===== src/rtl/ifetch_if.sv =====
// Fetch-unit bundle: redirect input, instruction-memory request/response
// channel and the instruction stream towards decode.
// master = the fetch unit, slave = its environment (pc_control, imem, decode).
interface ifetch_if #(
    parameter int XLEN = 32
);
    logic            redirect_valid;
    logic [XLEN-1:0] redirect_target;

    logic            imem_req_valid;
    logic            imem_req_ready;
    logic [XLEN-1:0] imem_req_addr;

    logic            imem_rsp_valid;
    logic [31:0]     imem_rsp_data;

    logic            instr_valid;
    logic            instr_ready;
    logic [31:0]     instr_data;
    logic [XLEN-1:0] instr_pc;

    modport master (
        input  redirect_valid,
        input  redirect_target,
        output imem_req_valid,
        input  imem_req_ready,
        output imem_req_addr,
        input  imem_rsp_valid,
        input  imem_rsp_data,
        output instr_valid,
        input  instr_ready,
        output instr_data,
        output instr_pc
    );

    modport slave (
        output redirect_valid,
        output redirect_target,
        input  imem_req_valid,
        output imem_req_ready,
        input  imem_req_addr,
        output imem_rsp_valid,
        output imem_rsp_data,
        input  instr_valid,
        output instr_ready,
        input  instr_data,
        input  instr_pc
    );
endinterface


===== src/rtl/ifetch.sv =====
// Instruction fetch unit.
// Issues word-aligned fetches from fpc, pairs in-order memory responses with
// rpc and queues {pc, instr} for decode. Requests are credit limited so the
// queue can never overflow: a request is only issued while
// count + (inflight - drop) < FQ_DEPTH. A redirect flushes the queue and marks
// every outstanding request (including one answered in the redirect cycle) as
// to-be-dropped, so no stale instruction ever reaches decode.
module ifetch #(
    parameter int              XLEN     = 32,
    parameter int              FQ_DEPTH = 4,
    parameter logic [XLEN-1:0] RESET_PC = '0
) (
    input  logic     clk,
    input  logic     rst,
    ifetch_if.master bus
);

    localparam int PW = (FQ_DEPTH > 1) ? $clog2(FQ_DEPTH) : 1;
    localparam int CW = $clog2(FQ_DEPTH + 1);
    // Every redirect may open up to FQ_DEPTH further outstanding requests
    // while older ones are still waiting to be dropped; the extra bits give
    // headroom for a memory holding many generations of them.
    localparam int IW = CW + 4;

    localparam logic [XLEN-1:0] RESET_PC_ALIGNED = {RESET_PC[XLEN-1:2], 2'b00};
    localparam logic [XLEN-1:0] PC_STEP          = XLEN'(4);

    logic [XLEN-1:0] fpc_q, fpc_d;
    logic [XLEN-1:0] rpc_q, rpc_d;
    logic [PW-1:0]   rd_ptr_q, rd_ptr_d;
    logic [PW-1:0]   wr_ptr_q, wr_ptr_d;
    logic [CW-1:0]   count_q, count_d;
    logic [IW-1:0]   inflight_q, inflight_d;
    logic [IW-1:0]   drop_q, drop_d;

    logic [XLEN-1:0] fifo_pc_q    [FQ_DEPTH];
    logic [31:0]     fifo_instr_q [FQ_DEPTH];

    logic [IW:0]     occupancy;
    logic            credit_ok;
    logic            head_valid;
    logic            req_valid;
    logic            accept;
    logic            rsp_drop;
    logic            push;
    logic            pop;
    logic [XLEN-1:0] redirect_pc;
    logic            unused_target_lsb;

    // Credit check and handshake qualifiers, all from registered state plus
    // the redirect flush.
    always_comb begin
        occupancy   = (IW+1)'(count_q) + {1'b0, inflight_q} - {1'b0, drop_q};
        credit_ok   = occupancy < (IW+1)'(FQ_DEPTH);
        head_valid  = (count_q != '0);
        req_valid   = !rst && !bus.redirect_valid && credit_ok;
        accept      = req_valid && bus.imem_req_ready;
        rsp_drop    = bus.imem_rsp_valid && (drop_q != '0);
        push        = bus.imem_rsp_valid && (drop_q == '0) && !bus.redirect_valid;
        pop         = head_valid && bus.instr_ready && !bus.redirect_valid;
        redirect_pc = {bus.redirect_target[XLEN-1:2], 2'b00};
    end

    assign unused_target_lsb = ^bus.redirect_target[1:0];

    assign bus.imem_req_valid = req_valid;
    assign bus.imem_req_addr  = fpc_q;
    assign bus.instr_valid    = head_valid;
    assign bus.instr_data     = fifo_instr_q[rd_ptr_q];
    assign bus.instr_pc       = fifo_pc_q[rd_ptr_q];

    // Next-state: PCs, queue pointers, and the inflight/drop bookkeeping.
    always_comb begin
        fpc_d      = fpc_q;
        rpc_d      = rpc_q;
        rd_ptr_d   = rd_ptr_q;
        wr_ptr_d   = wr_ptr_q;
        count_d    = count_q;
        drop_d     = drop_q;
        inflight_d = inflight_q + IW'(accept) - IW'(bus.imem_rsp_valid);

        if (bus.redirect_valid) begin
            // inflight_d already counts the response landing this cycle,
            // which is discarded along with everything else outstanding.
            fpc_d    = redirect_pc;
            rpc_d    = redirect_pc;
            rd_ptr_d = '0;
            wr_ptr_d = '0;
            count_d  = '0;
            drop_d   = inflight_d;
        end else begin
            if (accept) begin
                fpc_d = fpc_q + PC_STEP;
            end
            if (push) begin
                rpc_d    = rpc_q + PC_STEP;
                wr_ptr_d = wr_ptr_q + PW'(1);
            end
            if (pop) begin
                rd_ptr_d = rd_ptr_q + PW'(1);
            end
            count_d = count_q + CW'(push) - CW'(pop);
            drop_d  = drop_q - IW'(rsp_drop);
        end
    end

    // Control state registers with synchronous reset.
    always_ff @(posedge clk) begin
        if (rst) begin
            fpc_q      <= RESET_PC_ALIGNED;
            rpc_q      <= RESET_PC_ALIGNED;
            rd_ptr_q   <= '0;
            wr_ptr_q   <= '0;
            count_q    <= '0;
            inflight_q <= '0;
            drop_q     <= '0;
        end else begin
            fpc_q      <= fpc_d;
            rpc_q      <= rpc_d;
            rd_ptr_q   <= rd_ptr_d;
            wr_ptr_q   <= wr_ptr_d;
            count_q    <= count_d;
            inflight_q <= inflight_d;
            drop_q     <= drop_d;
        end
    end

    // Queue storage; contents are qualified by count, so no reset is needed.
    always_ff @(posedge clk) begin
        if (push && !rst) begin
            fifo_pc_q[wr_ptr_q]    <= rpc_q;
            fifo_instr_q[wr_ptr_q] <= bus.imem_rsp_data;
        end
    end

    // Invariants the credit scheme and the memory contract guarantee.
    always_ff @(posedge clk) begin
        if (!rst) begin
            a_no_push_full : assert (!(push && (count_q == CW'(FQ_DEPTH))));
            a_drop_le_infl : assert (drop_q <= inflight_q);
            a_rsp_has_req  : assert (!(bus.imem_rsp_valid && (inflight_q == '0)));
        end
    end

endmodule


===== src/flat_wrapper.sv =====
// flat-port wrapper written by rule: the top's interface ports become plain ports
module ifetch_flat 
#(
    parameter int              XLEN     = 32,
    parameter int              FQ_DEPTH = 4,
    parameter logic [XLEN-1:0] RESET_PC = '0
)
  (clk, rst, bus_redirect_valid, bus_redirect_target, bus_imem_req_valid, bus_imem_req_ready, bus_imem_req_addr, bus_imem_rsp_valid, bus_imem_rsp_data, bus_instr_valid, bus_instr_ready, bus_instr_data, bus_instr_pc);
  ifetch_if #(.XLEN(XLEN)) bus_i ();
  input  logic clk;
  input  logic rst;
  input wire logic [$bits(bus_i.redirect_valid)-1:0] bus_redirect_valid;
  input wire logic [$bits(bus_i.redirect_target)-1:0] bus_redirect_target;
  output wire logic [$bits(bus_i.imem_req_valid)-1:0] bus_imem_req_valid;
  input wire logic [$bits(bus_i.imem_req_ready)-1:0] bus_imem_req_ready;
  output wire logic [$bits(bus_i.imem_req_addr)-1:0] bus_imem_req_addr;
  input wire logic [$bits(bus_i.imem_rsp_valid)-1:0] bus_imem_rsp_valid;
  input wire logic [$bits(bus_i.imem_rsp_data)-1:0] bus_imem_rsp_data;
  output wire logic [$bits(bus_i.instr_valid)-1:0] bus_instr_valid;
  input wire logic [$bits(bus_i.instr_ready)-1:0] bus_instr_ready;
  output wire logic [$bits(bus_i.instr_data)-1:0] bus_instr_data;
  output wire logic [$bits(bus_i.instr_pc)-1:0] bus_instr_pc;
  assign bus_i.redirect_valid = bus_redirect_valid;
  assign bus_i.redirect_target = bus_redirect_target;
  assign bus_imem_req_valid = bus_i.imem_req_valid;
  assign bus_i.imem_req_ready = bus_imem_req_ready;
  assign bus_imem_req_addr = bus_i.imem_req_addr;
  assign bus_i.imem_rsp_valid = bus_imem_rsp_valid;
  assign bus_i.imem_rsp_data = bus_imem_rsp_data;
  assign bus_instr_valid = bus_i.instr_valid;
  assign bus_i.instr_ready = bus_instr_ready;
  assign bus_instr_data = bus_i.instr_data;
  assign bus_instr_pc = bus_i.instr_pc;
  ifetch #(.XLEN(XLEN), .FQ_DEPTH(FQ_DEPTH), .RESET_PC(RESET_PC)) u_core (.clk(clk), .rst(rst), .bus(bus_i));
endmodule

===== config.mk =====
export PLATFORM = ihp-sg13g2
export DESIGN_NAME = ifetch_flat
export DESIGN_NICKNAME = d
export VERILOG_FILES = /design/src/rtl/ifetch_if.sv /design/src/rtl/ifetch.sv /design/src/flat_wrapper.sv
export SDC_FILE = /design/constraint.sdc
export NUM_CORES = 1
export LEC_CHECK = 0
export BUFFER_PORTS_ARGS = -buffer_cell sg13g2_buf_2
export CAP_MARGIN = 20
export CORE_MARGIN = 35
export CORE_UTILIZATION = 50
export DETAILED_ROUTE_END_ITERATION = 16
export HOLD_SLACK_MARGIN = 0.02
export PLACE_DENSITY = 0.74
export REMOVE_ABC_BUFFERS = 1
export SETUP_SLACK_MARGIN = 0.02
export SLEW_MARGIN = 10
export SYNTH_ARGS = -nofsm -noshare
export SYNTH_HDL_FRONTEND = slang
export SYNTH_SLANG_ARGS = --single-unit

===== constraint.sdc =====
create_clock -name clk -period 2.5 [get_ports clk]
set_clock_uncertainty 0.2 [all_clocks]
set_input_delay 0.25 -clock clk [delete_from_list [all_inputs] [get_ports clk]]
set_output_delay 0.25 -clock clk [all_outputs]
set_load 0.05 [all_outputs]

===== ihp-sg13g2_excerpts/config.mk =====
# From ihp-sg13g2/config.mk (excerpt)
# The design's config.mk overrides what is set with ?=.
export DONT_USE_CELLS += \
sg13g2_lgcp_1 \
sg13g2_sighold \
sg13g2_slgcp_1 \
sg13g2_dfrbp_2
export IO_PLACER_V ?= Metal2
export IO_PLACER_H ?= Metal3
export MIN_ROUTING_LAYER    ?= Metal2
export MAX_ROUTING_LAYER    ?= Metal5

===== ihp-sg13g2_excerpts/tech.lef =====
# From ihp-sg13g2/lef/sg13g2_tech.lef (excerpt)
LAYER Metal2
  TYPE ROUTING ;
  DIRECTION VERTICAL ;
  PITCH 0.48 ;
  WIDTH 0.20 ;
END Metal2
LAYER Metal3
  TYPE ROUTING ;
  DIRECTION HORIZONTAL ;
  PITCH 0.42 ;
  WIDTH 0.20 ;
END Metal3
LAYER Metal4
  TYPE ROUTING ;
  DIRECTION VERTICAL ;
  PITCH 0.48 ;
  WIDTH 0.20 ;
END Metal4
LAYER Metal5
  TYPE ROUTING ;
  DIRECTION HORIZONTAL ;
  PITCH 0.42 ;
  WIDTH 0.20 ;
END Metal5
# From ihp-sg13g2/lef/sg13g2_stdcell.lef (excerpt)
SITE CoreSite
  CLASS CORE ;
  SIZE 0.48 BY 3.78 ;
END CoreSite

===== ihp-sg13g2_excerpts/setRC.tcl =====
# From ihp-sg13g2/setRC.tcl (excerpt)
# Resistance in kohm and capacitance in pF, per um of wire. Final timing uses extracted values instead.
set_layer_rc -layer Metal2 -resistance 2.53519E-03 -capacitance 1.69121E-04
set_layer_rc -layer Metal3 -resistance 1.54329E-03 -capacitance 1.82832E-04
set_layer_rc -layer Metal4 -resistance 6.31424E-04 -capacitance 1.66454E-04
set_layer_rc -layer Metal5 -resistance 6.84051E-04 -capacitance 8.57431E-05
set_wire_rc -signal -resistance 2.07259E-03 -capacitance 1.73072E-04
set_wire_rc -clock -resistance 2.48603E-03 -capacitance 1.44812E-04

===== ihp-sg13g2_excerpts/cells.lib =====
/* Parts of the Liberty data used for synthesis and timing (excerpt, values as in the source).
   Cells: for some kinds of gate, the type with the most total area after synthesis (run 1). Some
   cells of the worst setup path after layout (run 1) are included. Delay tables are given for some
   arcs of that path, cut to the rows and columns near its slews and loads. Of an arc's conditions,
   only those that set its delay on the path are kept. Everything else is left out. */
/* ihp-sg13g2/lib/sg13g2_stdcell_typ_1p20V_25C.lib */
library (sg13g2_stdcell_typ_1p20V_25C) {
  delay_model : table_lookup;
  capacitive_load_unit (1,pf);
  leakage_power_unit : "1pW";
  time_unit : "1ns";
  voltage_unit : "1V";
  input_threshold_pct_fall : 50;
  input_threshold_pct_rise : 50;
  nom_temperature : 25;
  nom_voltage : 1.2;
  output_threshold_pct_fall : 50;
  output_threshold_pct_rise : 50;
  slew_lower_threshold_pct_fall : 20;
  slew_lower_threshold_pct_rise : 20;
  slew_upper_threshold_pct_fall : 80;
  slew_upper_threshold_pct_rise : 80;
  operating_conditions (sg13g2_stdcell_typ_1p20V_25C) {
    process : 1;
    temperature : 25;
    voltage : 1.2;
  }
  lu_table_template (TIMING_DELAY_7x7ds1) {
    variable_1 : input_net_transition;
    variable_2 : total_output_net_capacitance;
  }
  cell (sg13g2_a21oi_1) {
    area : 9.072;
    cell_leakage_power : 114.477;
    pin (Y) {
      direction : "output";
      function : "!((A1*A2)+B1)";
      max_capacitance : 0.3;
    }
    pin (A1) {
      direction : "input";
      capacitance : 0.00301392;
      rise_capacitance : 0.00298592;
      fall_capacitance : 0.00304192;
    }
    pin (A2) {
      direction : "input";
      capacitance : 0.00304949;
      rise_capacitance : 0.00309582;
      fall_capacitance : 0.00300316;
    }
    pin (B1) {
      direction : "input";
      capacitance : 0.00287829;
      rise_capacitance : 0.0029488;
      fall_capacitance : 0.00280779;
    }
  }
  cell (sg13g2_a221oi_1) {
    area : 14.5152;
    pin (Y) {
      direction : "output";
      function : "!((A1*A2)+(B1*B2)+C1)";
      max_capacitance : 0.3;
      timing () {
        related_pin : "B2";
        timing_sense : negative_unate;
        timing_type : combinational;
        when : "(A1 * !A2 * B1 * !C1)";
        cell_rise (TIMING_DELAY_7x7ds1) {
          index_1 ("0.0186, 0.0966");
          index_2 ("0.001, 0.0234");
          values ( \
            "0.107336, 0.3069", \
            "0.136267, 0.33759" \
          );
        }
      }
    }
    pin (A1) {
      direction : "input";
      capacitance : 0.00296655;
      rise_capacitance : 0.00294125;
      fall_capacitance : 0.00299185;
    }
    pin (A2) {
      direction : "input";
      capacitance : 0.00300247;
      rise_capacitance : 0.00305076;
      fall_capacitance : 0.00295419;
    }
    pin (B1) {
      direction : "input";
      capacitance : 0.00292453;
      rise_capacitance : 0.00291621;
      fall_capacitance : 0.00293285;
    }
    pin (B2) {
      direction : "input";
      capacitance : 0.00302059;
      rise_capacitance : 0.00308525;
      fall_capacitance : 0.00295594;
    }
    pin (C1) {
      direction : "input";
      capacitance : 0.0028559;
      rise_capacitance : 0.00293337;
      fall_capacitance : 0.00277843;
    }
  }
  cell (sg13g2_dfrbpq_1) {
    area : 48.9888;
    cell_leakage_power : 510.516;
    pin (Q) {
      direction : "output";
      function : "IQ";
      max_capacitance : 0.3;
    }
    pin (CLK) {
      direction : "input";
      capacitance : 0.00276968;
      rise_capacitance : 0.00296935;
      fall_capacitance : 0.00253673;
    }
    pin (D) {
      direction : "input";
      capacitance : 0.00141962;
      rise_capacitance : 0.00140953;
      fall_capacitance : 0.00142972;
    }
    pin (RESET_B) {
      direction : "input";
      capacitance : 0.00508666;
      rise_capacitance : 0.00509659;
      fall_capacitance : 0.00507838;
    }
    ff (IQ,IQN) {
      clear : "RESET_B'";
      clocked_on : "CLK";
      next_state : "D";
    }
  }
  cell (sg13g2_mux2_1) {
    area : 18.144;
    cell_leakage_power : 246.339;
    pin (X) {
      direction : "output";
      function : "(!S*A0)+(S*A1)";
      max_capacitance : 0.3;
    }
    pin (A0) {
      direction : "input";
      capacitance : 0.00278055;
      rise_capacitance : 0.00282301;
      fall_capacitance : 0.00273808;
    }
    pin (A1) {
      direction : "input";
      capacitance : 0.00288461;
      rise_capacitance : 0.0029269;
      fall_capacitance : 0.00284232;
    }
    pin (S) {
      direction : "input";
      capacitance : 0.00505031;
      rise_capacitance : 0.00509659;
      fall_capacitance : 0.00500403;
    }
  }
  cell (sg13g2_nand4_1) {
    area : 10.8864;
    pin (Y) {
      direction : "output";
      function : "!(A*B*C*D)";
      max_capacitance : 0.3;
      timing () {
        related_pin : "B";
        timing_sense : negative_unate;
        timing_type : combinational;
        cell_fall (TIMING_DELAY_7x7ds1) {
          index_1 ("0.0966, 0.174, 0.3294");
          index_2 ("0.001, 0.0234, 0.039");
          values ( \
            "0.0971045, 0.281225, 0.404159", \
            "0.115536, 0.311595, 0.435433", \
            "0.142168, 0.366828, 0.495835" \
          );
        }
      }
    }
    pin (A) {
      direction : "input";
      capacitance : 0.00287103;
      rise_capacitance : 0.00290247;
      fall_capacitance : 0.00283958;
    }
    pin (B) {
      direction : "input";
      capacitance : 0.00301034;
      rise_capacitance : 0.00310698;
      fall_capacitance : 0.00291369;
    }
    pin (C) {
      direction : "input";
      capacitance : 0.00302907;
      rise_capacitance : 0.00313842;
      fall_capacitance : 0.00291972;
    }
    pin (D) {
      direction : "input";
      capacitance : 0.00299934;
      rise_capacitance : 0.00312127;
      fall_capacitance : 0.00287742;
    }
  }
  cell (sg13g2_nor2b_1) {
    area : 9.072;
    pin (Y) {
      direction : "output";
      function : "!(A+!B_N)";
      max_capacitance : 0.3;
      timing () {
        related_pin : "B_N";
        timing_sense : positive_unate;
        timing_type : combinational;
        cell_rise (TIMING_DELAY_7x7ds1) {
          index_1 ("0.0186, 0.0966, 0.174");
          index_2 ("0.001, 0.0234, 0.039");
          values ( \
            "0.0718906, 0.203199, 0.292994", \
            "0.105429, 0.236985, 0.327056", \
            "0.126989, 0.258726, 0.348764" \
          );
        }
      }
    }
    pin (A) {
      direction : "input";
      capacitance : 0.00292348;
      rise_capacitance : 0.00299738;
      fall_capacitance : 0.00284958;
    }
    pin (B_N) {
      direction : "input";
      capacitance : 0.00226593;
      rise_capacitance : 0.00229613;
      fall_capacitance : 0.00223574;
    }
  }
  cell (sg13g2_or3_1) {
    area : 12.7008;
    pin (X) {
      direction : "output";
      function : "(A+B+C)";
      max_capacitance : 0.3;
      timing () {
        related_pin : "A";
        timing_sense : positive_unate;
        timing_type : combinational;
        cell_fall (TIMING_DELAY_7x7ds1) {
          index_1 ("0.0186, 0.0966, 0.174");
          index_2 ("0.001, 0.0234, 0.039");
          values ( \
            "0.132965, 0.207909, 0.245782", \
            "0.159973, 0.235072, 0.273302", \
            "0.178827, 0.255109, 0.293378" \
          );
        }
      }
    }
    pin (A) {
      direction : "input";
      capacitance : 0.00259423;
      rise_capacitance : 0.00260481;
      fall_capacitance : 0.00258366;
    }
    pin (B) {
      direction : "input";
      capacitance : 0.00252763;
      rise_capacitance : 0.00256438;
      fall_capacitance : 0.00249088;
    }
    pin (C) {
      direction : "input";
      capacitance : 0.00240308;
      rise_capacitance : 0.00249939;
      fall_capacitance : 0.00230678;
    }
  }
  cell (sg13g2_xnor2_1) {
    area : 14.5152;
    pin (Y) {
      direction : "output";
      function : "!(A^B)";
      max_capacitance : 0.3;
      timing () {
        related_pin : "A";
        timing_sense : positive_unate;
        timing_type : combinational;
        when : "B";
        cell_fall (TIMING_DELAY_7x7ds1) {
          index_1 ("0.0186, 0.0966");
          index_2 ("0.001, 0.0234, 0.039");
          values ( \
            "0.071193, 0.16795, 0.232227", \
            "0.106734, 0.203694, 0.26812" \
          );
        }
      }
    }
    pin (A) {
      direction : "input";
      capacitance : 0.00562179;
      rise_capacitance : 0.00565498;
      fall_capacitance : 0.0055886;
    }
    pin (B) {
      direction : "input";
      capacitance : 0.00508831;
      rise_capacitance : 0.00510961;
      fall_capacitance : 0.00506701;
    }
  }
}

The excerpt's cells in the synthesized netlist (run 1)
{"cell": "dfrbpq_1", "count": 331, "total_area_um2": 16215.3}
{"cell": "mux2_1", "count": 257, "total_area_um2": 4663.0}
{"cell": "a21oi_1", "count": 73, "total_area_um2": 662.3}
{"cell": "xnor2_1", "count": 40, "total_area_um2": 580.6}
{"cell": "nor2b_1", "count": 28, "total_area_um2": 254.0}
{"cell": "a221oi_1", "count": 8, "total_area_um2": 116.1}
{"cell": "nand4_1", "count": 9, "total_area_um2": 98.0}
{"cell": "or3_1", "count": 2, "total_area_um2": 25.4}
{"cell": "other types (30)", "count": 560, "total_area_um2": 7140.7}
{"cell": "total", "count": 1308, "total_area_um2": 29755.4}

Slew, load and delay along the final worst setup path (run 1)
With extracted wires. A load is pins plus wire; the timer also models wire resistance, so a delay can differ from the table's value at that load.
{"block": "layout_launch", "path_type": "reg-to-reg", "launch_clock_arrival_ns": 0.3197}
{"cell": "dfrbpq_1", "pins": "CLK->Q", "edge_in_out": "rise->rise", "input_wire_delay_ns": 0.0000, "input_transition_ns": 0.0261, "output_load_pF": 0.0287, "cell_delay_ns": 0.2396}
{"cell": "buf_1", "pins": "A->X", "edge_in_out": "rise->rise", "input_wire_delay_ns": 0.0002, "input_transition_ns": 0.1220, "output_load_pF": 0.0180, "cell_delay_ns": 0.1401}
{"cell": "a21oi_1", "pins": "A1->Y", "edge_in_out": "rise->fall", "input_wire_delay_ns": 0.0001, "input_transition_ns": 0.0820, "output_load_pF": 0.0062, "cell_delay_ns": 0.0878}
{"cell": "xnor2_1", "pins": "A->Y", "edge_in_out": "fall->fall", "input_wire_delay_ns": 0.0000, "input_transition_ns": 0.0639, "output_load_pF": 0.0078, "cell_delay_ns": 0.1214}
{"cell": "or3_1", "pins": "A->X", "edge_in_out": "fall->fall", "input_wire_delay_ns": 0.0000, "input_transition_ns": 0.0674, "output_load_pF": 0.0136, "cell_delay_ns": 0.1917}
{"cell": "a221oi_1", "pins": "B2->Y", "edge_in_out": "fall->rise", "input_wire_delay_ns": 0.0005, "input_transition_ns": 0.0658, "output_load_pF": 0.0083, "cell_delay_ns": 0.1904}
{"cell": "nand4_1", "pins": "B->Y", "edge_in_out": "rise->fall", "input_wire_delay_ns": 0.0001, "input_transition_ns": 0.1684, "output_load_pF": 0.0095, "cell_delay_ns": 0.1884}
{"cell": "a21oi_2", "pins": "B1->Y", "edge_in_out": "fall->rise", "input_wire_delay_ns": 0.0001, "input_transition_ns": 0.1479, "output_load_pF": 0.0132, "cell_delay_ns": 0.1184}
{"cell": "buf_2", "pins": "A->X", "edge_in_out": "rise->rise", "input_wire_delay_ns": 0.0000, "input_transition_ns": 0.0954, "output_load_pF": 0.0341, "cell_delay_ns": 0.1442}
{"cell": "buf_2", "pins": "A->X", "edge_in_out": "rise->rise", "input_wire_delay_ns": 0.0004, "input_transition_ns": 0.0796, "output_load_pF": 0.0407, "cell_delay_ns": 0.1465}
{"cell": "buf_1", "pins": "A->X", "edge_in_out": "rise->rise", "input_wire_delay_ns": 0.0006, "input_transition_ns": 0.0921, "output_load_pF": 0.0205, "cell_delay_ns": 0.1386}
{"cell": "nor2b_1", "pins": "B_N->Y", "edge_in_out": "rise->rise", "input_wire_delay_ns": 0.0003, "input_transition_ns": 0.0915, "output_load_pF": 0.0049, "cell_delay_ns": 0.1262}
{"cell": "o21ai_1", "pins": "A2->Y", "edge_in_out": "rise->fall", "input_wire_delay_ns": 0.0000, "input_transition_ns": 0.0655, "output_load_pF": 0.0041, "cell_delay_ns": 0.0674}
{"cell": "a21oi_1", "pins": "A2->Y", "edge_in_out": "fall->rise", "input_wire_delay_ns": 0.0000, "input_transition_ns": 0.0624, "output_load_pF": 0.0035, "cell_delay_ns": 0.0856}
{"block": "layout_capture", "arrival_ns": 2.3085, "required_ns": 2.4911, "setup_slack_ns": 0.1825}

==> impl_table.tex, run 1 <==
\begin{tabular}{lr}
\hline
Metric & Value \\
\hline
\multicolumn{2}{l}{\textbf{Worst setup path}} \\
Arrival @ worst endpoint & 2310 ps \\
Stages on worst setup path & 13 \\
Family with the most delay on the worst path & buffers and inverters \\
Max FO, Critical Path & 8 \\
Crit path cell chain & buf\_1 -> a21oi\_1 -> xnor2\_1 -> or3\_1 -> a221oi\_1 -> nand4\_1 -> a21oi\_2 -> buf\_2 -> buf\_2 -> buf\_1 -> nor2b\_1 -> o21ai\_1 -> a21oi\_1 \\
Delay of the slowest critical-path stage & 240 ps \\
Setup Crit Path Kind & register to register \\
Critical path required time & 2490 ps \\
Critical path launch point type & register \\
Crit-path slowest cell & dfrbpq\_1 \\
Length in cells of the worst reg-to-reg path & 13 \\
Critical path endpoint category & register \\
Buffer and inverter count on the worst path & 4 \\
\multicolumn{2}{l}{\textbf{Final layout}} \\
Sequential Area & 0.0162 mm2 \\
Share of final-layout standard cells stronger than drive strength 1 & about 14\% \\
Non-filler instance count after layout & a little under 2,000 \\
Antenna fix cells & 0 \\
Area occupied by multi-input gates & 0.0121 mm2 \\
Fill cells & between 2,000 and 3,000 \\
P\&R area growth vs syn & 24.0\% \\
Final design instance area without fill & 0.0369 mm2 \\
Net count, final & 2,001 \\
\multicolumn{2}{l}{\textbf{Routing}} \\
First-iteration detailed-routing DRC count & 628 \\
Ratio of routed vias to standard cells & roughly 5.8 \\
Final routed wire length divided by cell count & 29.7 um \\
Total wire length after detailed routing & between 50,000 and 60,000 um \\
Antenna-violating nets left & 0 \\
Detailed-route DRC error count & 0 \\
Total number of vias & 11,200 \\
DR pass1 iterations & 6 \\
\multicolumn{2}{l}{\textbf{Timing}} \\
Max-fanout violation count & 0 \\
Transition at the pin with the smallest max-transition slack & around 440 ps \\
Max Clk Rate & 432 MHz \\
Setup repair after global routing missed its margin & true \\
Tightest hold margin & 55.6 ps \\
Slew headroom & 82.4\% \\
Final setup violation count & 0 \\
Final clock period utilization by the worst path & 92.7\% \\
Number of pins with negative max-slew slack in the final report & 0 \\
Hold violation total from the final report & 0 \\
Minimum clock period & 2320 ps \\
\multicolumn{2}{l}{\textbf{Placed design}} \\
Placed Cells incl. Taps & between 1,500 and 2,000 \\
DP HPWL & 44,400 um \\
Final estimated routing congestion in global placement & 0.527 \\
Standard cell area after detailed placement & $\sim$0.033 mm2 \\
Count of buffers from port buffering & 161 \\
\multicolumn{2}{l}{\textbf{GRT}} \\
Global-route total usage across every layer & roughly 7.4\% \\
First-pass GRT wire length & between 80,000 and 90,000 um \\
Remaining Overflow, GRT & 0 \\
Maximum number of pins on one net before global-route repair & 9 \\
Vias in the first global route & between 10,000 and 15,000 \\
Number of antenna violations at the first check in global routing & 0 \\
\multicolumn{2}{l}{\textbf{Hold path}} \\
Cell count of the worst hold path & 3 \\
Worst min-delay path category & primary input to register \\
\multicolumn{2}{l}{\textbf{Synthesis}} \\
Number of unique standard cell types used by synthesis & 38 \\
Cell taking the most area after synthesis & dfrbpq\_1 \\
Register bit count reported by yosys & approximately 330 \\
Top cells by area in the synthesized netlist & dfrbpq\_1 54\%, mux2\_1 16\%, mux4\_1 7.9\% \\
Netlist Area Pre-Place & 0.0298 mm2 \\
Synthesized area per cell & 22.7 um2 \\
Proportion of synthesized chip area in sequential cells & 54.5\% \\
Share of the synthesized area in the top cell type & a little over half \\
Post-Syn Instances & 1,308 \\
Warnings, synthesis & 1 \\
Commonest register cell after synthesis & dfrbpq\_1 \\
\multicolumn{2}{l}{\textbf{Floorplanning}} \\
Core region area & slightly below 0.06 mm2 \\
DIE AREA & between 0.09 and 0.1 mm2 \\
Tapcell count & 0 \\
Number of placement rows & 63 \\
Chip height & 314 um \\
Number of placed I/O pins & roughly 170 \\
Initial Util & 51.2\% \\
Width of the die & 314 um \\
\multicolumn{2}{l}{\textbf{Run}} \\
Max cap viols & 0 \\
\multicolumn{2}{l}{\textbf{Clock network}} \\
Sinks on the clock net & 331 \\
Clock insertion delay at the later pin of the skew report & 320 ps \\
Level count of the clock H-tree & 3 \\
CTS buffer count & 51 \\
Clock root buffer & buf\_8 \\
TritonCTS clock tree & done \\
Number of buffers between clock root and the deepest sink & 3 \\
Clk pin slew, worst setup/hold paths & 30 ps \\
\multicolumn{2}{l}{\textbf{Run status}} \\
Run status & complete, no violations \\
\multicolumn{2}{l}{\textbf{Power}} \\
Worst vdd ir & 7.65 mV \\
Cell area power density & 414 mW/mm2 \\
PnR Total Power & 15,300 uW \\
Leakage power total & 1.59 uW \\
\hline
\end{tabular}
## report_power, final
group          internal, uW  switching [uW]
Clock                  3090            1570
Sequential             7920             238
Combinational          1050            1420
Total                 12100            3230
## cell usage after synthesis, drive strengths merged (17+ instances only)
cell / count
a21oi: 73
a22oi: 20
and2: 25
buf: 124
dfrbpq: 331
inv: 23
mux2: 257
mux4: 62
nand2: 50
nand3: 30
nor2: 75
nor2b: 28
nor3: 17
o21ai: 51
xnor2: 40
xor2: 19
## per-stage QoR
| step | TNS, ps | utilization, % | worst slack [ps] |
|---|---|---|---|
| 5_1_grt | 0 | 63.5 | 4.52 |
| 2_1_floorplan | -501350 | - | -3040 |
| 3_5_place_dp | 0 | 57.3 | 142 |
| 4_1_cts | 0 | 63.3 | 121 |
| 3_3_place_gp | 0 | 57.3 | 159 |
| 6_report | 0 | 63.5 | 183 |
## cell usage in the layout (no fill, tap or decap), types with 9 or more instances in the layout
cell           netlist  layout
nand4_1              9       9
tiehi                1     331
nor2b_1             28      28
a21oi_1             73      72
nand3b_1            10      10
mux2_1             257     257
dlygate4sd3_1        0      65
o21ai_1             51      51
dfrbpq_1           331     328
buf_2               17     184
nor3_1              15      15
nand2_1             50      50
buf_16               2      49
buf_1               82     106
nand3_1             30      30
and2_1              25      25
xnor2_1             40      40
buf_8               21      12
inv_1               20      20
a22oi_1             20      20
nand2b_1            15      14
mux4_1              62      62
nor2_1              74      73
xor2_1              19      19
## logic make-up after synthesis
group                     Yosys count  share of synthesized area [%]
and+or+nand+nor                   290                           8.69
buffers and inverters             147                           5.04
DFF                               331                           54.5
AOI/OAI and AO/OA                 160                           5.24
other                               2                         0.0488
xor gates and xnor gates           59                           2.88
muxes                             319                           23.6
## metal layers
layer / up-vias / global-route usage (%) / wire length (um)
Metal2: 5125 / 18.3 / 31100
Metal1: 5904 / - / -
Metal4: 0 / 0 / 997
Metal3: 180 / 12.0 / 25300
Metal5: - / 0 / 0
## state kept, by name, summed over array words and instances (netlist names), named ones only
name,count
u_core.bus.imem_req_addr,30
u_core.count_q,3
u_core.drop_q,7
u_core.fifo_instr_q,128
u_core.fifo_pc_q,120
u_core.inflight_q,7
u_core.rd_ptr_q,2
u_core.rpc_q,30
u_core.wr_ptr_q,2
## final timing paths
path	slack, ps	start	to
max	180	u_core.drop_q[1]	u_core.bus.imem_req_addr[5]
min	60	bus_redirect_target[23]	u_core.rpc_q[23]
max reg2reg	180	u_core.drop_q[1]	u_core.bus.imem_req_addr[5]
min reg2reg	90	u_core.fifo_pc_q[3][22]	u_core.fifo_pc_q[3][22]
## worst reg2reg max path: stages, from the launching register on
cell      delay (ps)
dfrbpq_1         240
buf_1            140
a21oi_1           90
xnor2_1          120
or3_1            190
a221oi_1         190
nand4_1          190
a21oi_2          120
buf_2            140
buf_2            150
buf_1            140
nor2b_1          130
o21ai_1           70
a21oi_1           90
## timing repair
item	CTS	global route
setup buffers	0	8
endpoints found under the setup margin	0	59
gates resized for setup	0	10
endpoints found under the hold margin	186	0
hold buffers	65	0
## cell type report
type	count	share of cell area, %
Timing Repair Buffer	361	9.80
Clock buffer	58	6.60
Multi-Input combinational cell	828	32.7
Sequential cell	331	44.0
Tie cell	335	6.59
Inverter	23	0.364
Note: power is estimated with default switching activity, not from simulation.
==> run 2, diff against run 1 <==
--- a/config.mk
+++ b/config.mk
@@ -8,10 +8,11 @@
 export BUFFER_PORTS_ARGS = -buffer_cell sg13g2_buf_2
 export CAP_MARGIN = 20
 export CORE_MARGIN = 35
-export CORE_UTILIZATION = 50
+export CORE_UTILIZATION = 30
 export DETAILED_ROUTE_END_ITERATION = 16
+export GPL_ROUTABILITY_DRIVEN = 0
 export HOLD_SLACK_MARGIN = 0.02
-export PLACE_DENSITY = 0.74
+export PLACE_DENSITY = 0.5
 export REMOVE_ABC_BUFFERS = 1
 export SETUP_SLACK_MARGIN = 0.02
 export SLEW_MARGIN = 10
==> impl_table.tex, run 2 (synthesized netlist as in run 1, its figures left out) <==
\begin{tabular}{lr}
\hline
Metric & Value \\
\hline
\multicolumn{2}{l}{\textbf{Run status}} \\
Run status & complete, no violations (unchanged) \\
\multicolumn{2}{l}{\textbf{Worst setup path}} \\
Critical path endpoint category & primary output (was register) \\
Critical path required time & 2050 ps (was 2490 ps) \\
Setup Crit Path Kind & register to primary output (was register to register) \\
Length in cells of the worst reg-to-reg path & 13 (unchanged) \\
Arrival @ worst endpoint & 1860 ps (was 2310 ps) \\
Critical path launch point type & register (unchanged) \\
Max FO, Critical Path & 8 (unchanged) \\
\multicolumn{2}{l}{\textbf{Placed design}} \\
Count of buffers from port buffering & 161 (unchanged) \\
DP HPWL & 48,600 um (was 44,400 um) \\
Worst slack at placement & 108 ps (was 142 ps) \\
\multicolumn{2}{l}{\textbf{Final layout}} \\
Area occupied by multi-input gates & 0.0120 mm2 (was 0.0121 mm2) \\
Sequential Area & 0.0162 mm2 (unchanged) \\
Core occupancy in the finished layout & 38.0\% (was 63.5\%) \\
Largest regs & u\_core.fifo\_instr\_q: 128 flops, u\_core.fifo\_pc\_q: 120 flops (unchanged) \\
Commonest non-fill, non-tap cell in the layout & tiehi (unchanged) \\
Antenna fix cells & 0 (unchanged) \\
Register containing the most flip-flops in the final layout & u\_core.fifo\_instr\_q (unchanged) \\
Fill cells & 5,994 (was 2,687) \\
Largest register FFs & 128 (unchanged) \\
Net count, final & 2,000 (was 2,001) \\
Share of final-layout standard cells stronger than drive strength 1 & 13.7\% (was 13.6\%) \\
Most frequent cells in the layout & 331 x tiehi, 328 x dfrbpq\_1, 257 x mux2\_1, 183 x buf\_2, 107 x buf\_1 (was 331 x tiehi, 328 x dfrbpq\_1, 257 x mux2\_1, 184 x buf\_2, 106 x buf\_1) \\
P\&R area growth vs syn & 24.5\% (was 24.0\%) \\
\multicolumn{2}{l}{\textbf{GRT}} \\
Remaining Overflow, GRT & 0 (unchanged) \\
Vias in the first global route & 12,000 (about the same) \\
Global-route total usage across every layer & 5.37\% (was 7.41\%) \\
First-pass GRT wire length & 91,400 um (was 86,300 um) \\
Number of antenna violations at the first check in global routing & 5 (was 0) \\
Maximum number of pins on one net before global-route repair & 9 (unchanged) \\
\multicolumn{2}{l}{\textbf{Routing}} \\
DR pass1 iterations & 4 (was 6) \\
Total number of vias & 10,900 (was 11,200) \\
First-iteration detailed-routing DRC count & 314 (was 628) \\
Total wire length after detailed routing & 62,600 um (was 57,500 um) \\
Final routed wire length divided by cell count & 32.3 um (was 29.7 um) \\
Ratio of routed vias to standard cells & 5.60 (was 5.79) \\
Antenna-violating nets left & 0 (unchanged) \\
Detailed-route DRC error count & 0 (unchanged) \\
\multicolumn{2}{l}{\textbf{Power}} \\
Sequential fraction of design power & 52.1\% (was 53.3\%) \\
Power Internal & 12,300 uW (was 12,100 uW) \\
PnR Total Power & 15,700 uW (was 15,300 uW) \\
Cell area power density & 422 mW/mm2 (was 414 mW/mm2) \\
Power dissipated by switching net loads & 3360 uW (was 3230 uW) \\
Comb pwr share & 15.9\% (was 16.2\%) \\
Worst vdd ir & 15.9 mV (was 7.65 mV) \\
Switching power as a share of total power & 21.5\% (was 21.1\%) \\
Fraction of power consumed by the clock network & 32.0\% (was 30.5\%) \\
Leakage power total & 4.00 uW (was 1.59 uW) \\
\multicolumn{2}{l}{\textbf{Clock network}} \\
Clock root buffer & buf\_16 (was buf\_8) \\
Number of buffers between clock root and the deepest sink & 3 (unchanged) \\
CTS buffer count & 51 (unchanged) \\
Sinks on the clock net & 331 (unchanged) \\
TritonCTS clock tree & done (unchanged) \\
Level count of the clock H-tree & 3 (unchanged) \\
Clock insertion delay at the later pin of the skew report & 280 ps (was 320 ps) \\
Clk pin slew, worst setup/hold paths & 20 ps (was 30 ps) \\
\multicolumn{2}{l}{\textbf{Timing}} \\
Minimum clock period & 2310 ps (was 2320 ps) \\
Slew headroom & 83.9\% (was 82.4\%) \\
Max Clk Rate & 433 MHz (was 432 MHz) \\
Hold violation total from the final report & 0 (unchanged) \\
Final setup violation count & 0 (unchanged) \\
Transition at the pin with the smallest max-transition slack & 403 ps (was 442 ps) \\
Setup repair after global routing missed its margin & false (was true) \\
Max-fanout violation count & 0 (unchanged) \\
Total Neg Setup Slack & 0 ps (unchanged) \\
Worst Slack Setup Final & 193 ps (was 183 ps) \\
Number of pins with negative max-slew slack in the final report & 0 (unchanged) \\
Final clock period utilization by the worst path & 92.3\% (was 92.7\%) \\
\multicolumn{2}{l}{\textbf{Floorplanning}} \\
Number of placed I/O pins & 168 (unchanged) \\
Core region area & 0.0976 mm2 (was 0.0581 mm2) \\
Width of the die & 385 um (was 314 um) \\
DIE AREA & 0.148 mm2 (was 0.0986 mm2) \\
Initial Util & 30.5\% (was 51.2\%) \\
Chip height & 385 um (was 314 um) \\
Tapcell count & 0 (unchanged) \\
Number of placement rows & 82 (was 63) \\
\multicolumn{2}{l}{\textbf{Hold path}} \\
Cell count of the worst hold path & 3 (unchanged) \\
Worst min-delay path category & primary input to register (unchanged) \\
\multicolumn{2}{l}{\textbf{Run}} \\
Max cap viols & 0 (unchanged) \\
\hline
\end{tabular}
==> run 2: cell types whose count changed in the layout (fill, tap and decap cells not counted), sizes merged <==
cell,change
inv,+2
dlygate4sd3,-7
buf,+5
==> run 2: layout make-up <==
type / count / area share [%]
Clock buffer: 57 / 6.98
Tie cell: 335 / 6.56
Clock inverter: 2 / 0.0441
Inverter: 23 / 0.362
Timing Repair Buffer: 360 / 9.80
Multi-Input combinational cell: 828 / 32.5
Sequential cell: 331 / 43.8
==> run 2: worst paths after layout <==
check	start	endpoint	slack, ps
min reg2reg	u_core.fifo_pc_q[3][3]	u_core.fifo_pc_q[3][3]	90
max	u_core.count_q[1]	bus_imem_req_valid	190
min	bus_redirect_target[17]	u_core.bus.imem_req_addr[17]	60
max reg2reg	u_core.inflight_q[3]	u_core.bus.imem_req_addr[29]	210
==> run 2: power groups by stage <==
stage	clock network [uW]	registers [uW]	logic, uW
6_report	5010	8150	2480
5_1_grt	5290	8200	2690
4_1_cts	5110	8150	2540
3_5_place_dp	0	8210	2460
3_3_place_gp	0	8200	2460
2_1_floorplan	0	8190	1700
==> run 2: per-stage QoR <==
stage	cells	hold slack, ps	cell area [um2]
after floorplan	1517	62.5	30800
after global placement	1810	76.7	33400
after detailed placement	1810	79.8	33400
after CTS	1927	37.3	37000
after global routing	1936	51.6	37100
final	1936	61.1	37100
==> run 2: what timing repair did <==
item | in CTS | in global routing
setup endpoints to repair | 0 | 29
gates resized for setup | 0 | 7
endpoints found under the hold margin | 175 | 0
hold buffers | 58 | 0
setup buffers | 0 | 9
==> run 2: layer usage <==
metal   GRT usage [%]  vias to the layer above  routed length, um
Metal4              0                       12                347
Metal5              0                        -                 70
Metal3           9.74                       81              30900
Metal2           11.9                     4858              31300
Metal1              -                     5900                  -
==> run 2: critical path: stages, from the launching register on <==
cell and delay (ps):
dfrbpq_2 230, buf_1 140, nand3b_1 110, a21oi_1 110, nor4_1 60, nand3b_1 160, nor4_1 150, a221oi_1 180
nand2_1 70, and4_1 190, buf_2 170
==> run 3, diff against run 2 <==
--- a/config.mk
+++ b/config.mk
@@ -8,11 +8,11 @@
 export BUFFER_PORTS_ARGS = -buffer_cell sg13g2_buf_2
 export CAP_MARGIN = 20
 export CORE_MARGIN = 35
-export CORE_UTILIZATION = 30
+export CORE_UTILIZATION = 45
 export DETAILED_ROUTE_END_ITERATION = 16
 export GPL_ROUTABILITY_DRIVEN = 0
 export HOLD_SLACK_MARGIN = 0.02
-export PLACE_DENSITY = 0.5
+export PLACE_DENSITY = 0.68
 export REMOVE_ABC_BUFFERS = 1
 export SETUP_SLACK_MARGIN = 0.02
 export SLEW_MARGIN = 10
==> impl_table.tex, run 3 (synthesized netlist as in run 1, its figures left out) <==
\begin{tabular}{lr}
\hline
Metric & Value \\
\hline
\multicolumn{2}{l}{\textbf{Worst setup path}} \\
Critical path required time & 2490 ps (was 2050 ps) \\
Critical path endpoint category & register (was primary output) \\
Delay of the slowest critical-path stage & 260 ps (was 230 ps) \\
Arrival @ worst endpoint & 2330 ps (was 1860 ps) \\
Critical path launch point type & register (unchanged) \\
Family with the most delay on the worst path & compound AO/OA/AOI/OAI gates (was simple AND/OR/NAND/NOR gates) \\
Max FO, Critical Path & 8 (unchanged) \\
Setup Crit Path Kind & register to register (was register to primary output) \\
Crit-path slowest cell & dfrbpq\_1 (was dfrbpq\_2) \\
Buffer and inverter count on the worst path & 3 (was 2) \\
Crit path cell chain & xnor2\_1 -> mux2\_1 -> nand2\_1 -> nand3\_1 -> a221oi\_1 -> nand4\_1 -> a21oi\_1 -> buf\_8 -> buf\_8 -> buf\_1 -> nand3\_1 -> xor2\_1 -> a21oi\_1 (was buf\_1 -> nand3b\_1 -> a21oi\_1 -> nor4\_1 -> nand3b\_1 -> nor4\_1 -> a221oi\_1 -> nand2\_1 -> and4\_1 -> buf\_2) \\
\multicolumn{2}{l}{\textbf{Timing}} \\
Slew headroom & 81.7\% (was 83.9\%) \\
Final setup violation count & 0 (unchanged) \\
Transition at the pin with the smallest max-transition slack & 458 ps (was 403 ps) \\
Max-fanout violation count & 0 (unchanged) \\
Max Clk Rate & 428 MHz (was 433 MHz) \\
Total Neg Setup Slack & 0 ps (unchanged) \\
Setup repair after global routing missed its margin & false (unchanged) \\
Minimum clock period & 2340 ps (was 2310 ps) \\
Hold violation total from the final report & 0 (unchanged) \\
Final clock period utilization by the worst path & 93.5\% (was 92.3\%) \\
Number of pins with negative max-slew slack in the final report & 0 (unchanged) \\
\multicolumn{2}{l}{\textbf{Clock network}} \\
Level count of the clock H-tree & 3 (unchanged) \\
Clock insertion delay at the later pin of the skew report & 330 ps (was 280 ps) \\
Number of buffers between clock root and the deepest sink & 3 (unchanged) \\
TritonCTS clock tree & done (unchanged) \\
CTS buffer count & 51 (unchanged) \\
Sinks on the clock net & 331 (unchanged) \\
Clock root buffer & buf\_8 (was buf\_16) \\
Clk pin slew, worst setup/hold paths & 30 ps (was 20 ps) \\
\multicolumn{2}{l}{\textbf{GRT}} \\
Vias in the first global route & 12,000 (about the same) \\
Global-route total usage across every layer & 6.91\% (was 5.37\%) \\
Remaining Overflow, GRT & 0 (unchanged) \\
Number of antenna violations at the first check in global routing & 0 (was 5) \\
Maximum number of pins on one net before global-route repair & 9 (unchanged) \\
First-pass GRT wire length & 87,100 um (was 91,400 um) \\
\multicolumn{2}{l}{\textbf{Floorplanning}} \\
Number of placed I/O pins & 168 (unchanged) \\
Tapcell count & 0 (unchanged) \\
Number of placement rows & 67 (was 82) \\
Core region area & 0.0650 mm2 (was 0.0976 mm2) \\
DIE AREA & 0.107 mm2 (was 0.148 mm2) \\
Chip height & 327 um (was 385 um) \\
Initial Util & 45.8\% (was 30.5\%) \\
Width of the die & 327 um (was 385 um) \\
\multicolumn{2}{l}{\textbf{Final layout}} \\
Net count, final & 2,004 (was 2,000) \\
Largest regs & u\_core.fifo\_instr\_q: 128 flops, u\_core.fifo\_pc\_q: 120 flops (unchanged) \\
Most frequent cells in the layout & 331 x dfrbpq\_1, 331 x tiehi, 257 x mux2\_1, 186 x buf\_2, 96 x buf\_1 (was 331 x tiehi, 328 x dfrbpq\_1, 257 x mux2\_1, 183 x buf\_2, 107 x buf\_1) \\
Antenna fix cells & 0 (unchanged) \\
P\&R area growth vs syn & 24.4\% (was 24.5\%) \\
Non-filler instance count after layout & 1,939 (was 1,936) \\
Largest register FFs & 128 (unchanged) \\
Register containing the most flip-flops in the final layout & u\_core.fifo\_instr\_q (unchanged) \\
Share of final-layout standard cells stronger than drive strength 1 & 14.0\% (was 13.7\%) \\
\multicolumn{2}{l}{\textbf{Routing}} \\
Detailed-route DRC error count & 0 (unchanged) \\
Total wire length after detailed routing & 57,400 um (was 62,600 um) \\
First-iteration detailed-routing DRC count & 485 (was 314) \\
Final routed wire length divided by cell count & 29.6 um (was 32.3 um) \\
Ratio of routed vias to standard cells & 5.67 (was 5.60) \\
Total number of vias & 11,000 (was 10,900) \\
DR pass1 iterations & 4 (unchanged) \\
Antenna-violating nets left & 0 (unchanged) \\
\multicolumn{2}{l}{\textbf{Power}} \\
Worst vdd ir & 5.03 mV (was 15.9 mV) \\
Leakage power total & 2.01 uW (was 4.00 uW) \\
Cell area power density & 413 mW/mm2 (was 422 mW/mm2) \\
\multicolumn{2}{l}{\textbf{Placed design}} \\
DP HPWL & 44,600 um (was 48,600 um) \\
Placed Cells incl. Taps & 1,816 (was 1,810) \\
Count of buffers from port buffering & 161 (unchanged) \\
\multicolumn{2}{l}{\textbf{Run status}} \\
Run status & complete, no violations (unchanged) \\
\multicolumn{2}{l}{\textbf{Run}} \\
Max cap viols & 0 (unchanged) \\
\multicolumn{2}{l}{\textbf{Hold path}} \\
Worst min-delay path category & primary input to register (unchanged) \\
\hline
\end{tabular}
[run 3: cell count changes in the layout (fill, tap and decap cells not counted), moves of 5 or more]
cell / change
buf_16: -8
buf_1: -11
buf_8: +11
dlygate4sd3_1: +5
buf_4: +5
[run 3: repair_timing]
| item | in CTS | in global routing |
|---|---|---|
| setup endpoints to repair | 0 | 8 |
| endpoints found under the hold margin | 187 | 0 |
| hold buffers | 63 | 0 |
| gates resized for setup | 0 | 1 |
| setup buffers | 0 | 2 |
[run 3: cell type report]
type | instances | area, um2
Clock buffer | 58 | 2430
Sequential cell | 331 | 16200
Timing Repair Buffer | 364 | 3780
Tie cell | 335 | 2430
Multi-Input combinational cell | 828 | 12000
Fill cell | 3284 | 28000
Inverter | 23 | 134
[run 3: worst paths after layout]
kind,cells after the start,from,slack (ps),endpoint
setup / recovery,13,u_core.drop_q[5],160,u_core.bus.imem_req_addr[25]
hold / removal,3,bus_redirect_target[20],60,u_core.bus.imem_req_addr[20]
setup reg to reg,13,u_core.drop_q[5],160,u_core.bus.imem_req_addr[25]
hold reg to reg,2,u_core.fifo_pc_q[3][15],90,u_core.fifo_pc_q[3][15]
[run 3: through the flow]
stage / power [uW] / hold slack [ps] / worst slack (ps) / utilization (%) / instance area [um2]
6_report: 15300 / 60.8 / 164 / 56.9 / 37000
4_1_cts: 15400 / 34.1 / 114 / 56.9 / 37000
3_3_place_gp: 10600 / 78.3 / 163 / 51.6 / 33500
3_5_place_dp: 10600 / 85.6 / 134 / 51.6 / 33500
5_1_grt: 15800 / 38.5 / 24.3 / 56.9 / 37000
2_1_floorplan: 9890 / 62.5 / -3040 / - / 30800
[run 3: power breakdown]
group          switching (uW)  internal, uW
clock                    1580          3090
sequential                230          7920
combinational            1420          1040
total                    3230         12100
[run 3: layer usage]
layer	share of wire, %	wire length, um	global-route usage (%)
Metal2	53	30300	16.4
Metal4	0.99	567	0.0704
Metal3	46	26500	11.6
Metal5	0.017	10	0
[run 3: worst reg2reg max path: stages, from the launching register on]
cell      delay, ps
dfrbpq_1        260
xnor2_1         160
mux2_1          190
nand2_1          50
nand3_1         110
a221oi_1        250
nand4_1         180
a21oi_1         150
buf_8           130
buf_8            90
buf_1           110
nand3_1         130
xor2_1          120
a21oi_1          80
